`config.mk`:
```
export PLATFORM = asap7
export DESIGN_NAME = arith_exec_unit_flat
export DESIGN_NICKNAME = d
export VERILOG_FILES = /design/src/rtl/arith_exec_unit_pkg.sv /design/src/rtl/arith_exec_unit_if.sv /design/src/rtl/arith_exec_unit_engine.sv /design/src/rtl/arith_exec_unit.sv /design/src/flat_wrapper.sv
export SDC_FILE = /design/constraint.sdc
export NUM_CORES = 2
export LEC_CHECK = 0
export BUFFER_PORTS_ARGS = -buffer_cell BUFx2_ASAP7_75t_R
export CORE_UTILIZATION = 30
export CORNER = TC
export CTS_BUF_LIST = BUFx16f_ASAP7_75t_R
export CTS_CLUSTER_SIZE = 24
export DETAILED_ROUTE_END_ITERATION = 10
export GPL_TIMING_DRIVEN = 0
export SLEW_MARGIN = 40
export SYNTH_ARGS = -nofsm -noshare
export SYNTH_HDL_FRONTEND = slang
export SYNTH_SLANG_ARGS = --single-unit
export TNS_END_PERCENT = 50
```
`constraint.sdc`:
```
# times in ps, capacitances in fF
create_clock -name clk -period 1220 [get_ports clk]
set_clock_uncertainty 10 [all_clocks]
set_input_delay 366 -clock clk [delete_from_list [all_inputs] [get_ports clk]]
set_output_delay 366 -clock clk [all_outputs]
set_load 2 [all_outputs]
```
`src/rtl/arith_exec_unit_pkg.sv`:
```
// ============================================================================
// Module : exec_unit_pkg
// Brief  : Shared types and default widths for the arithmetic execution unit.
// Rev    : 1.0 - initial release
// ============================================================================
`default_nettype none

package exec_unit_pkg;

  localparam int DEFAULT_DATA_W = 32;
  localparam int DEFAULT_REG_W  = 5;

  typedef enum logic [2:0] {
    IDLE = 3'd0,
    EXEC = 3'd1,
    WB   = 3'd2,
    DONE = 3'd3,
    ACK  = 3'd4
  } fu_state_t;

  typedef enum logic {
    OP_ADD = 1'b0,
    OP_MUL = 1'b1
  } fu_op_t;

endpackage

`default_nettype wire

```
`src/rtl/arith_exec_unit_if.sv`:
```
// ============================================================================
// Module : arith_exec_unit_if
// Brief  : Dispatch <-> execution-unit handshake bundle for one issue lane.
// Rev    : 1.0 - initial release
// ============================================================================
`default_nettype none

interface arith_exec_unit_if
  import exec_unit_pkg::*;
#(
  parameter int DATA_W = DEFAULT_DATA_W,
  parameter int REG_W  = DEFAULT_REG_W
);

  logic              start_adder;
  logic              start_multiplier;
  logic [DATA_W-1:0] operand_a;
  logic [DATA_W-1:0] operand_b;
  logic [REG_W-1:0]  dest_rd;
  logic              reset_adder_complete;
  logic              reset_multiplier_complete;

  logic              adder_busy;
  logic              multiplier_busy;
  logic              reset_instruction_in_progress_adder;
  logic              reset_instruction_in_progress_multiplier;
  logic              adder_write_enable;
  logic              multiplier_write_enable;
  logic [DATA_W-1:0] adder_result;
  logic [DATA_W-1:0] multiplier_result;
  logic [REG_W-1:0]  adder_rd;
  logic [REG_W-1:0]  multiplier_rd;
  logic              adder_complete;
  logic              multiplier_complete;
  logic              adder_reset_operation_complete;
  logic              multiplier_reset_operation_complete;

  modport master (
    output start_adder, start_multiplier, operand_a, operand_b, dest_rd,
           reset_adder_complete, reset_multiplier_complete,
    input  adder_busy, multiplier_busy,
           reset_instruction_in_progress_adder, reset_instruction_in_progress_multiplier,
           adder_write_enable, multiplier_write_enable,
           adder_result, multiplier_result, adder_rd, multiplier_rd,
           adder_complete, multiplier_complete,
           adder_reset_operation_complete, multiplier_reset_operation_complete
  );

  modport slave (
    input  start_adder, start_multiplier, operand_a, operand_b, dest_rd,
           reset_adder_complete, reset_multiplier_complete,
    output adder_busy, multiplier_busy,
           reset_instruction_in_progress_adder, reset_instruction_in_progress_multiplier,
           adder_write_enable, multiplier_write_enable,
           adder_result, multiplier_result, adder_rd, multiplier_rd,
           adder_complete, multiplier_complete,
           adder_reset_operation_complete, multiplier_reset_operation_complete
  );

endinterface

`default_nettype wire

```
`src/rtl/arith_exec_unit_engine.sv`:
```
// ============================================================================
// Module : fu_engine
// Brief  : One execution engine: start/armed handshake, latency counter, WB strobe, complete/ack.
// Rev    : 1.0 - initial release
// ============================================================================
`default_nettype none

module fu_engine
  import exec_unit_pkg::*;
#(
  parameter int     DATA_W  = DEFAULT_DATA_W,
  parameter int     REG_W   = DEFAULT_REG_W,
  parameter int     LATENCY = 1,
  parameter fu_op_t OP      = OP_ADD
) (
  input  logic              clk,
  input  logic              reset,
  input  logic              start_i,
  input  logic [DATA_W-1:0] a_i,
  input  logic [DATA_W-1:0] b_i,
  input  logic [REG_W-1:0]  rd_i,
  input  logic              clear_i,
  output logic              busy_o,
  output logic              rip_o,
  output logic              we_o,
  output logic [DATA_W-1:0] result_o,
  output logic [REG_W-1:0]  rd_o,
  output logic              complete_o,
  output logic              ack_o
);

  localparam int CNT_W = $clog2(LATENCY + 1);

  fu_state_t         state_q;
  logic [CNT_W-1:0]  cnt_q;
  logic              armed_q;
  logic [DATA_W-1:0] a_q, b_q, result_q, result_d;
  logic [REG_W-1:0]  rd_q;
  logic              busy_q, rip_q, we_q, complete_q, ack_q;
  logic              accept_d;

  if (OP == OP_ADD) begin : g_add
    assign result_d = a_q + b_q;
  end else begin : g_mul
    assign result_d = a_q * b_q;
  end

  assign accept_d = (state_q == IDLE) && start_i && armed_q;

  always_ff @(posedge clk) begin
    if (reset) begin
      state_q    <= IDLE;
      cnt_q      <= '0;
      armed_q    <= 1'b1;
      a_q        <= '0;
      b_q        <= '0;
      rd_q       <= '0;
      result_q   <= '0;
      busy_q     <= 1'b0;
      rip_q      <= 1'b0;
      we_q       <= 1'b0;
      complete_q <= 1'b0;
      ack_q      <= 1'b0;
    end else begin
      we_q  <= 1'b0;
      ack_q <= 1'b0;
      // A start level held through an op must drop before it can launch again
      if (!start_i) armed_q <= 1'b1;
      if (accept_d) rip_q <= 1'b1;
      else if (!start_i) rip_q <= 1'b0;
      case (state_q)
        IDLE: begin
          if (accept_d) begin
            a_q     <= a_i;
            b_q     <= b_i;
            rd_q    <= rd_i;
            cnt_q   <= CNT_W'(LATENCY);
            armed_q <= 1'b0;
            busy_q  <= 1'b1;
            state_q <= EXEC;
          end
        end
        EXEC: begin
          cnt_q <= cnt_q - 1'b1;
          if (cnt_q == CNT_W'(1)) begin
            result_q <= result_d;
            we_q     <= 1'b1;
            state_q  <= WB;
          end
        end
        WB: begin
          complete_q <= 1'b1;
          state_q    <= DONE;
        end
        DONE: begin
          if (clear_i) begin
            complete_q <= 1'b0;
            ack_q      <= 1'b1;
            state_q    <= ACK;
          end
        end
        ACK: begin
          busy_q  <= 1'b0;
          state_q <= IDLE;
        end
        default: state_q <= IDLE;
      endcase
    end
  end

  assign busy_o     = busy_q;
  assign rip_o      = rip_q;
  assign we_o       = we_q;
  assign result_o   = result_q;
  assign rd_o       = rd_q;
  assign complete_o = complete_q;
  assign ack_o      = ack_q;

endmodule

`default_nettype wire

```
`src/rtl/arith_exec_unit.sv`:
```
// ============================================================================
// Module : arith_exec_unit
// Brief  : Issue-lane execution unit with independent adder and multiplier engines.
// Rev    : 1.0 - initial release
// ============================================================================
`default_nettype none

module arith_exec_unit
  import exec_unit_pkg::*;
#(
  parameter int DATA_W      = DEFAULT_DATA_W,
  parameter int REG_W       = DEFAULT_REG_W,
  parameter int ADD_LATENCY = 1,
  parameter int MUL_LATENCY = 3
) (
  input  logic               clk,
  input  logic               reset,
  arith_exec_unit_if.slave   bus
);

  fu_engine #(
    .DATA_W (DATA_W),
    .REG_W  (REG_W),
    .LATENCY(ADD_LATENCY),
    .OP     (OP_ADD)
  ) u_adder (
    .clk       (clk),
    .reset     (reset),
    .start_i   (bus.start_adder),
    .a_i       (bus.operand_a),
    .b_i       (bus.operand_b),
    .rd_i      (bus.dest_rd),
    .clear_i   (bus.reset_adder_complete),
    .busy_o    (bus.adder_busy),
    .rip_o     (bus.reset_instruction_in_progress_adder),
    .we_o      (bus.adder_write_enable),
    .result_o  (bus.adder_result),
    .rd_o      (bus.adder_rd),
    .complete_o(bus.adder_complete),
    .ack_o     (bus.adder_reset_operation_complete)
  );

  fu_engine #(
    .DATA_W (DATA_W),
    .REG_W  (REG_W),
    .LATENCY(MUL_LATENCY),
    .OP     (OP_MUL)
  ) u_multiplier (
    .clk       (clk),
    .reset     (reset),
    .start_i   (bus.start_multiplier),
    .a_i       (bus.operand_a),
    .b_i       (bus.operand_b),
    .rd_i      (bus.dest_rd),
    .clear_i   (bus.reset_multiplier_complete),
    .busy_o    (bus.multiplier_busy),
    .rip_o     (bus.reset_instruction_in_progress_multiplier),
    .we_o      (bus.multiplier_write_enable),
    .result_o  (bus.multiplier_result),
    .rd_o      (bus.multiplier_rd),
    .complete_o(bus.multiplier_complete),
    .ack_o     (bus.multiplier_reset_operation_complete)
  );

endmodule

`default_nettype wire

```
`src/flat_wrapper.sv`:
```
// flat-port wrapper written by rule: the top's interface ports become plain ports
module arith_exec_unit_flat import exec_unit_pkg::*;
#(
  parameter int DATA_W      = DEFAULT_DATA_W,
  parameter int REG_W       = DEFAULT_REG_W,
  parameter int ADD_LATENCY = 1,
  parameter int MUL_LATENCY = 3
)
  (clk, reset, bus_start_adder, bus_start_multiplier, bus_operand_a, bus_operand_b, bus_dest_rd, bus_reset_adder_complete, bus_reset_multiplier_complete, bus_adder_busy, bus_multiplier_busy, bus_reset_instruction_in_progress_adder, bus_reset_instruction_in_progress_multiplier, bus_adder_write_enable, bus_multiplier_write_enable, bus_adder_result, bus_multiplier_result, bus_adder_rd, bus_multiplier_rd, bus_adder_complete, bus_multiplier_complete, bus_adder_reset_operation_complete, bus_multiplier_reset_operation_complete);
  arith_exec_unit_if #(.DATA_W(DATA_W), .REG_W(REG_W)) bus_i ();
  input  logic clk;
  input  logic reset;
  input wire logic [$bits(bus_i.start_adder)-1:0] bus_start_adder;
  input wire logic [$bits(bus_i.start_multiplier)-1:0] bus_start_multiplier;
  input wire logic [$bits(bus_i.operand_a)-1:0] bus_operand_a;
  input wire logic [$bits(bus_i.operand_b)-1:0] bus_operand_b;
  input wire logic [$bits(bus_i.dest_rd)-1:0] bus_dest_rd;
  input wire logic [$bits(bus_i.reset_adder_complete)-1:0] bus_reset_adder_complete;
  input wire logic [$bits(bus_i.reset_multiplier_complete)-1:0] bus_reset_multiplier_complete;
  output wire logic [$bits(bus_i.adder_busy)-1:0] bus_adder_busy;
  output wire logic [$bits(bus_i.multiplier_busy)-1:0] bus_multiplier_busy;
  output wire logic [$bits(bus_i.reset_instruction_in_progress_adder)-1:0] bus_reset_instruction_in_progress_adder;
  output wire logic [$bits(bus_i.reset_instruction_in_progress_multiplier)-1:0] bus_reset_instruction_in_progress_multiplier;
  output wire logic [$bits(bus_i.adder_write_enable)-1:0] bus_adder_write_enable;
  output wire logic [$bits(bus_i.multiplier_write_enable)-1:0] bus_multiplier_write_enable;
  output wire logic [$bits(bus_i.adder_result)-1:0] bus_adder_result;
  output wire logic [$bits(bus_i.multiplier_result)-1:0] bus_multiplier_result;
  output wire logic [$bits(bus_i.adder_rd)-1:0] bus_adder_rd;
  output wire logic [$bits(bus_i.multiplier_rd)-1:0] bus_multiplier_rd;
  output wire logic [$bits(bus_i.adder_complete)-1:0] bus_adder_complete;
  output wire logic [$bits(bus_i.multiplier_complete)-1:0] bus_multiplier_complete;
  output wire logic [$bits(bus_i.adder_reset_operation_complete)-1:0] bus_adder_reset_operation_complete;
  output wire logic [$bits(bus_i.multiplier_reset_operation_complete)-1:0] bus_multiplier_reset_operation_complete;
  assign bus_i.start_adder = bus_start_adder;
  assign bus_i.start_multiplier = bus_start_multiplier;
  assign bus_i.operand_a = bus_operand_a;
  assign bus_i.operand_b = bus_operand_b;
  assign bus_i.dest_rd = bus_dest_rd;
  assign bus_i.reset_adder_complete = bus_reset_adder_complete;
  assign bus_i.reset_multiplier_complete = bus_reset_multiplier_complete;
  assign bus_adder_busy = bus_i.adder_busy;
  assign bus_multiplier_busy = bus_i.multiplier_busy;
  assign bus_reset_instruction_in_progress_adder = bus_i.reset_instruction_in_progress_adder;
  assign bus_reset_instruction_in_progress_multiplier = bus_i.reset_instruction_in_progress_multiplier;
  assign bus_adder_write_enable = bus_i.adder_write_enable;
  assign bus_multiplier_write_enable = bus_i.multiplier_write_enable;
  assign bus_adder_result = bus_i.adder_result;
  assign bus_multiplier_result = bus_i.multiplier_result;
  assign bus_adder_rd = bus_i.adder_rd;
  assign bus_multiplier_rd = bus_i.multiplier_rd;
  assign bus_adder_complete = bus_i.adder_complete;
  assign bus_multiplier_complete = bus_i.multiplier_complete;
  assign bus_adder_reset_operation_complete = bus_i.adder_reset_operation_complete;
  assign bus_multiplier_reset_operation_complete = bus_i.multiplier_reset_operation_complete;
  arith_exec_unit #(.DATA_W(DATA_W), .REG_W(REG_W), .ADD_LATENCY(ADD_LATENCY), .MUL_LATENCY(MUL_LATENCY)) u_core (.clk(clk), .reset(reset), .bus(bus_i));
endmodule
```
Word level (Yosys, flattened, before mapping)
Index checks and enable logic that the tools add are counted.
{ "totals": {"reg_bits": 223, "latch_bits": 0, "mem_bits_rw": 0, "mem_bits_ro": 0, "in_bits": 75, "out_inout_bits": 84, "word_cells": 110, "mem_count": 0} }
{ "op_classes": {"addsub": 3, "n_mul": 1, "n_div": 0, "magnitude_cmp": 0, "n_eq_ne": 17, "n_shift": 0, "mux": 33, "bitwise": 4, "reduce_logical": 28} }
{ "ops": {"columns": ["op", "n"], "rows": [
  ["32-bit adder", 1],
  ["32-bit by 32-bit multiplier with 32-bit output", 1],
  ["3-bit one-hot mux with 4 select lines", 2],
  ["2-bit AND reduction", 10],
  ["1-bit two-way mux", 18],
  ["3-bit two-way mux", 6],
  ["3-bit by 2-bit == test with 1-bit output, second input constant", 4],
  ["2-bit inequality test, second input constant", 6],
  ["2-bit nonzero test", 6],
  ["1-bit one-hot mux with 2 select lines", 5],
  ["2-bit OR reduction", 4],
  ["3-bit by 1-bit == test with 1-bit output, second input constant", 2],
  ["3-bit == test, second input constant", 2],
  ["3-bit zero test", 2],
  ["3-bit AND reduction", 2],
  ["1-bit logical AND", 4],
  ["2-bit by 1-bit inequality test with 1-bit output, second input constant", 2],
  ["1-bit inverter", 4],
  ["2-bit one-hot mux with 2 select lines", 1],
  ["2-bit by 1-bit == test with 1-bit output, second input constant", 1],
  ["2-bit two-way mux", 1],
  ["2-bit by 1-bit subtractor with 2-bit output, second input constant", 1],
  ["1-bit subtractor, second input constant", 1]
]} }

Depth between registers and ports, before layout
{ "logic_depth": {"depth_word": 5, "ltp_mapped": 33} }

Hierarchy
From an unflattened synthesis, not the netlist that was laid out.
{ "hier_totals": {"cells_unflattened": 3323, "area_unflattened_um2": 383.381} }
{ "by_module_without_submodules": {"columns": ["mod", "instances", "cells_per_inst", "area_per_inst_um2"], "rows": [
  ["fu_engine (u_core.u_multiplier)", 1, 2590, 286.016],
  ["fu_engine (u_core.u_adder)", 1, 733, 97.365]
]} }

Worst setup path after synthesis
OpenSTA, ideal clock, no wires.
{ "synth_timing": {"path_type": "reg-to-reg", "from": "register u_core.u_multiplier.a_q[1]", "to": "register u_core.u_multiplier.result_q[31], in the netlist u_core.u_multiplier.result_o[31]", "arrival_ps": 1056.5, "required_time_ps": 1188.5, "setup_slack_ps": 132.0, "path_stages_with_launch": 31, "path_buffers": 5, "cell_sequence": "DFFHQNx1 > BUFx4f > BUFx2 > BUFx2 > BUFx2 > BUFx2 > NOR2x1 > XNOR2x2 > XNOR2x2 > FAx1 > INVx1 > FAx1 > XNOR2x1 > XNOR2x2 > OR4x1 > INVx1 > OA21x2 > FAx1 > INVx1 > FAx1 > OAI22x1 > OA211x2 > OA21x2 > AOI21x1 > OA21x2 > OA211x2 > OA211x2 > OA21x2 > OA31x2 > OR3x1 > AOI21x1"} }
{ "synth_via": {"elab_chain_len": 1} }
{ "synth_rtl": {"columns": ["element", "line", "rtl"], "rows": [
  ["from (decl)", "arith_exec_unit_engine.sv:37", "logic [DATA_W-1:0] a_q, b_q, result_q, result_d;"],
  ["from (signal assigned)", "arith_exec_unit_engine.sv:74", "a_q <= a_i;"],
  ["32-bit by 32-bit multiplier with 32-bit output", "arith_exec_unit_engine.sv:45", "assign result_d = a_q * b_q;"],
  ["to (signal assigned)", "arith_exec_unit_engine.sv:86", "result_q <= result_d;"],
  ["to (decl)", "arith_exec_unit_engine.sv:37", null]
]} }
No other way between the ends.
A chain may end at the register's enable or synchronous reset.

Worst setup path after layout
Same ends and word-level chain as after synthesis.

==> results.toml <==
[finish]
stdcell_area_um2 = 398
final_layout_size_suffix_gt1_share_pct = 31.2
final_nets = 3885
syn_to_final_growth_pct = 7.63
diodes = 0
finalNonFillerCells = 3737

[floorplan]
ios = 159
die_h_um = 37.1
rows = 129
core_area_um2 = 1220
initial_core_util_pct = 30.3
dieArea_um2 = 1380
die_width_um = 37.1

[clocking]
tritoncts = "built"
post_cts_resized = 0
clk_pin_slew_ps = 19
clk_path_buf_depth = 3
numCtsBuffers = 15
clk_latency_ps = 73
htreeDepth = 1
clock-sinks = 223
cts_root_buf = "BUFx16f"

[power]
ir_worst_vdd_mv = 1.32
powerDensity_nw_per_um2 = 3360
p_leak_nw = 348

[synthesis]
synth-seq-area-share_pct = 17.6
synth_compound_area_share_pct = 11.5
yosysUniqueCellTypes = 36
synth_comb_area_leader = "adder cells"
yosys.area_share.simple_pct = 21.9
synth_xor_area_share_pct = 11.3
yosys_warnings = 1
synthArstFlopShare_pct = 0
synth_most_common_cell = "INVx1"
synthAdderAreaFrac_pct = 24.6
ys_top_cells_by_count = "INVx1 (781), NOR2x1 (533), FAx1 (405)"
synth_largest_area_cell = "FAx1"
ys_ff_latch = 223
yosys-top-cells-area = "FAx1 (22%), DFFHQNx1 (18%), NOR2x1 (13%)"
synth_nets = 3702
synth.cell_area_um2 = 370
synthFlopType = "DFFHQNx1"
synthCells = 3222
synth_top_area_share_pct = 22.4
avgSynthCellArea_um2 = 0.115

[run]
cap_viol_max_count = 0

[setup_path]
arrival_ps = 1232
crit_type = "reg -> reg"
cpMaxStageDelayCell = "FAx1"
cp.required_ps = 1267
slowest_delay_ps = 99
endpoint_kind = "register"
critPathMaxFanout = 10
cp_common_cell = "FAx1"
startpoint_type = "register"

[sta]
fin_crit_ps = 1184
clock.fmax_ghz = 0.844
hold_viol_final = 0
setup_viol = 0
worst_slew_pin_slew_ps = 167
max-slew-margin-rel_pct = 47.9
tns_ps = 0
fin_crit_sh_pct = 97.1
slew_violations = 0
grt_setup_unrepaired = "no"

[routing]
dr.first_iter.drc_count = 566
m4_wirelength_um = 1110
firstDrtPassIters = 4
drt_wl_total_um = 9540
vias_per_cell = 6.94
route.m3.wl_um = 4730
wl_m2_um = 3600
ant_nets = 0
vias = 25949
drc_errors = 0
wl_per_cell_um = 2.55

[place]
port_buffers = 157
place_congestion = 0.604
dp.cells = 3702
dpl_cell_area_um2 = 391
dpl.hpwl_um = 8030

[global_routing]
grt_first_pass_wirelength_um = 14200
grt_max_degree = 25
grt_usage_pct = 8.26
grt_overflow_total = 0
grt_pass1_vias = 24061

[status]
run_status = "finished, final reports clean"

[hold_path]
min_path_type = "reg -> reg"
[cell usage in the layout (no fill, tap or decap), types with 15 or more instances in the layout]
| cell type | Yosys | layout |
|---|---|---|
| MAJx2 | 62 | 62 |
| AND3x1 | 33 | 33 |
| OR3x1 | 41 | 41 |
| NAND2x1 | 173 | 173 |
| AND2x2 | 38 | 38 |
| OA211x2 | 175 | 175 |
| XNOR2x2 | 162 | 162 |
| OAI22x1 | 33 | 33 |
| DFFHQNx1 | 223 | 223 |
| FAx1 | 405 | 405 |
| BUFx2 | 196 | 353 |
| AOI21x1 | 20 | 20 |
| OA21x2 | 48 | 48 |
| XOR2x2 | 96 | 96 |
| BUFx16f | 0 | 15 |
| AO21x1 | 64 | 64 |
| NOR2x1 | 533 | 533 |
| INVx1 | 781 | 781 |
| OR2x2 | 82 | 82 |
[worst paths after layout]
path,cells past startpoint,slack [ps],to,from
setup reg to reg,30,36,u_core.u_multiplier.result_o[31]$_SDFFE_PP0P_,u_core.u_multiplier.a_q[1]$_SDFFE_PP0P_
hold reg to reg,1,42,u_core.u_adder.result_o[5]$_SDFFE_PP0P_,u_core.u_adder.result_o[5]$_SDFFE_PP0P_
setup / recovery,30,36,u_core.u_multiplier.result_o[31]$_SDFFE_PP0P_,u_core.u_multiplier.a_q[1]$_SDFFE_PP0P_
hold / removal,1,42,u_core.u_adder.result_o[5]$_SDFFE_PP0P_,u_core.u_adder.result_o[5]$_SDFFE_PP0P_
[worst max-delay path, delay by kind of cell (launching register included)]
family | cells | cell delay (ps)
xor+xnor | 1 | 48
flops | 1 | 53
buf+inv | 9 | 296
fa+ha+maj | 6 | 325
compound gates | 10 | 302
simple gates | 4 | 124
[final cells by class]
type / instances / area, µm²
fill: 5908 / 823
multi-input combinational: 2018 / 256
sequential: 223 / 65.0
inverter: 781 / 34.2
buffer: 200 / 14.7
timing repair buffer: 166 / 12.2
tap: 323 / 9.42
clock buffer: 15 / 4.81
clock inverter: 11 / 1.76
[flip-flops by register name, indices dropped and copies added (netlist names), 2 cells and up]
signal                        flops
u_core.u_multiplier.cnt_q         2
u_core.u_adder.state_q            3
u_core.u_multiplier.b_q          32
u_core.u_multiplier.a_q          32
u_core.u_adder.rd_o               5
u_core.u_adder.result_o          32
u_core.u_multiplier.state_q       3
u_core.u_multiplier.result_o     32
u_core.u_adder.a_q               32
u_core.u_multiplier.rd_o          5
u_core.u_adder.b_q               32
[where the power goes]
group / switching (mW) / leakage, nW / internal, mW
clock network: 0.0910 / 9.22 / 0.0912
logic: 0.496 / 289 / 0.382
registers: 0.0219 / 49.9 / 0.254
[layer usage]
layer	vias up	track usage, %	part of all wire [%]
M1	9034	-	-
M6	0	0	0.021
M5	4	0.662	1.1
M3	1556	17.0	50
M4	132	2.41	12
M2	15223	20.0	38
M7	-	0	0
[cell families after synthesis]
| family | Yosys count |
|---|---|
| XOR/XNOR | 260 |
| AND/OR/NAND/NOR | 920 |
| buffers and inverters | 981 |
| adder cells (fa/ha/maj) | 467 |
| flip-flops | 223 |
| AO/OA/AOI/OAI | 371 |
[per-stage QoR]
stage / setup slack, ps / hold WS, ps / utilization, % / power (mW)
after floorplan: 132 / 40.5 / - / 1.04
after global placement: -11.9 / 41.7 / 32.0 / 1.15
after detailed placement: -14.3 / 42.0 / 32.0 / 1.16
after CTS: 10.3 / 42.3 / 32.6 / 1.33
after global routing: 5.01 / 43.2 / 32.6 / 1.39
final: 35.7 / 42.1 / 32.6 / 1.34
[what timing repair did]
| item | 4_1_cts | 5_1_grt |
|---|---|---|
| pin swaps | 1 | 3 |
| hold buffers | 0 | 0 |
| setup buffers | 2 | 7 |
| setup endpoints to repair | 1 | 5 |
(Power assumes the default switching activity.)
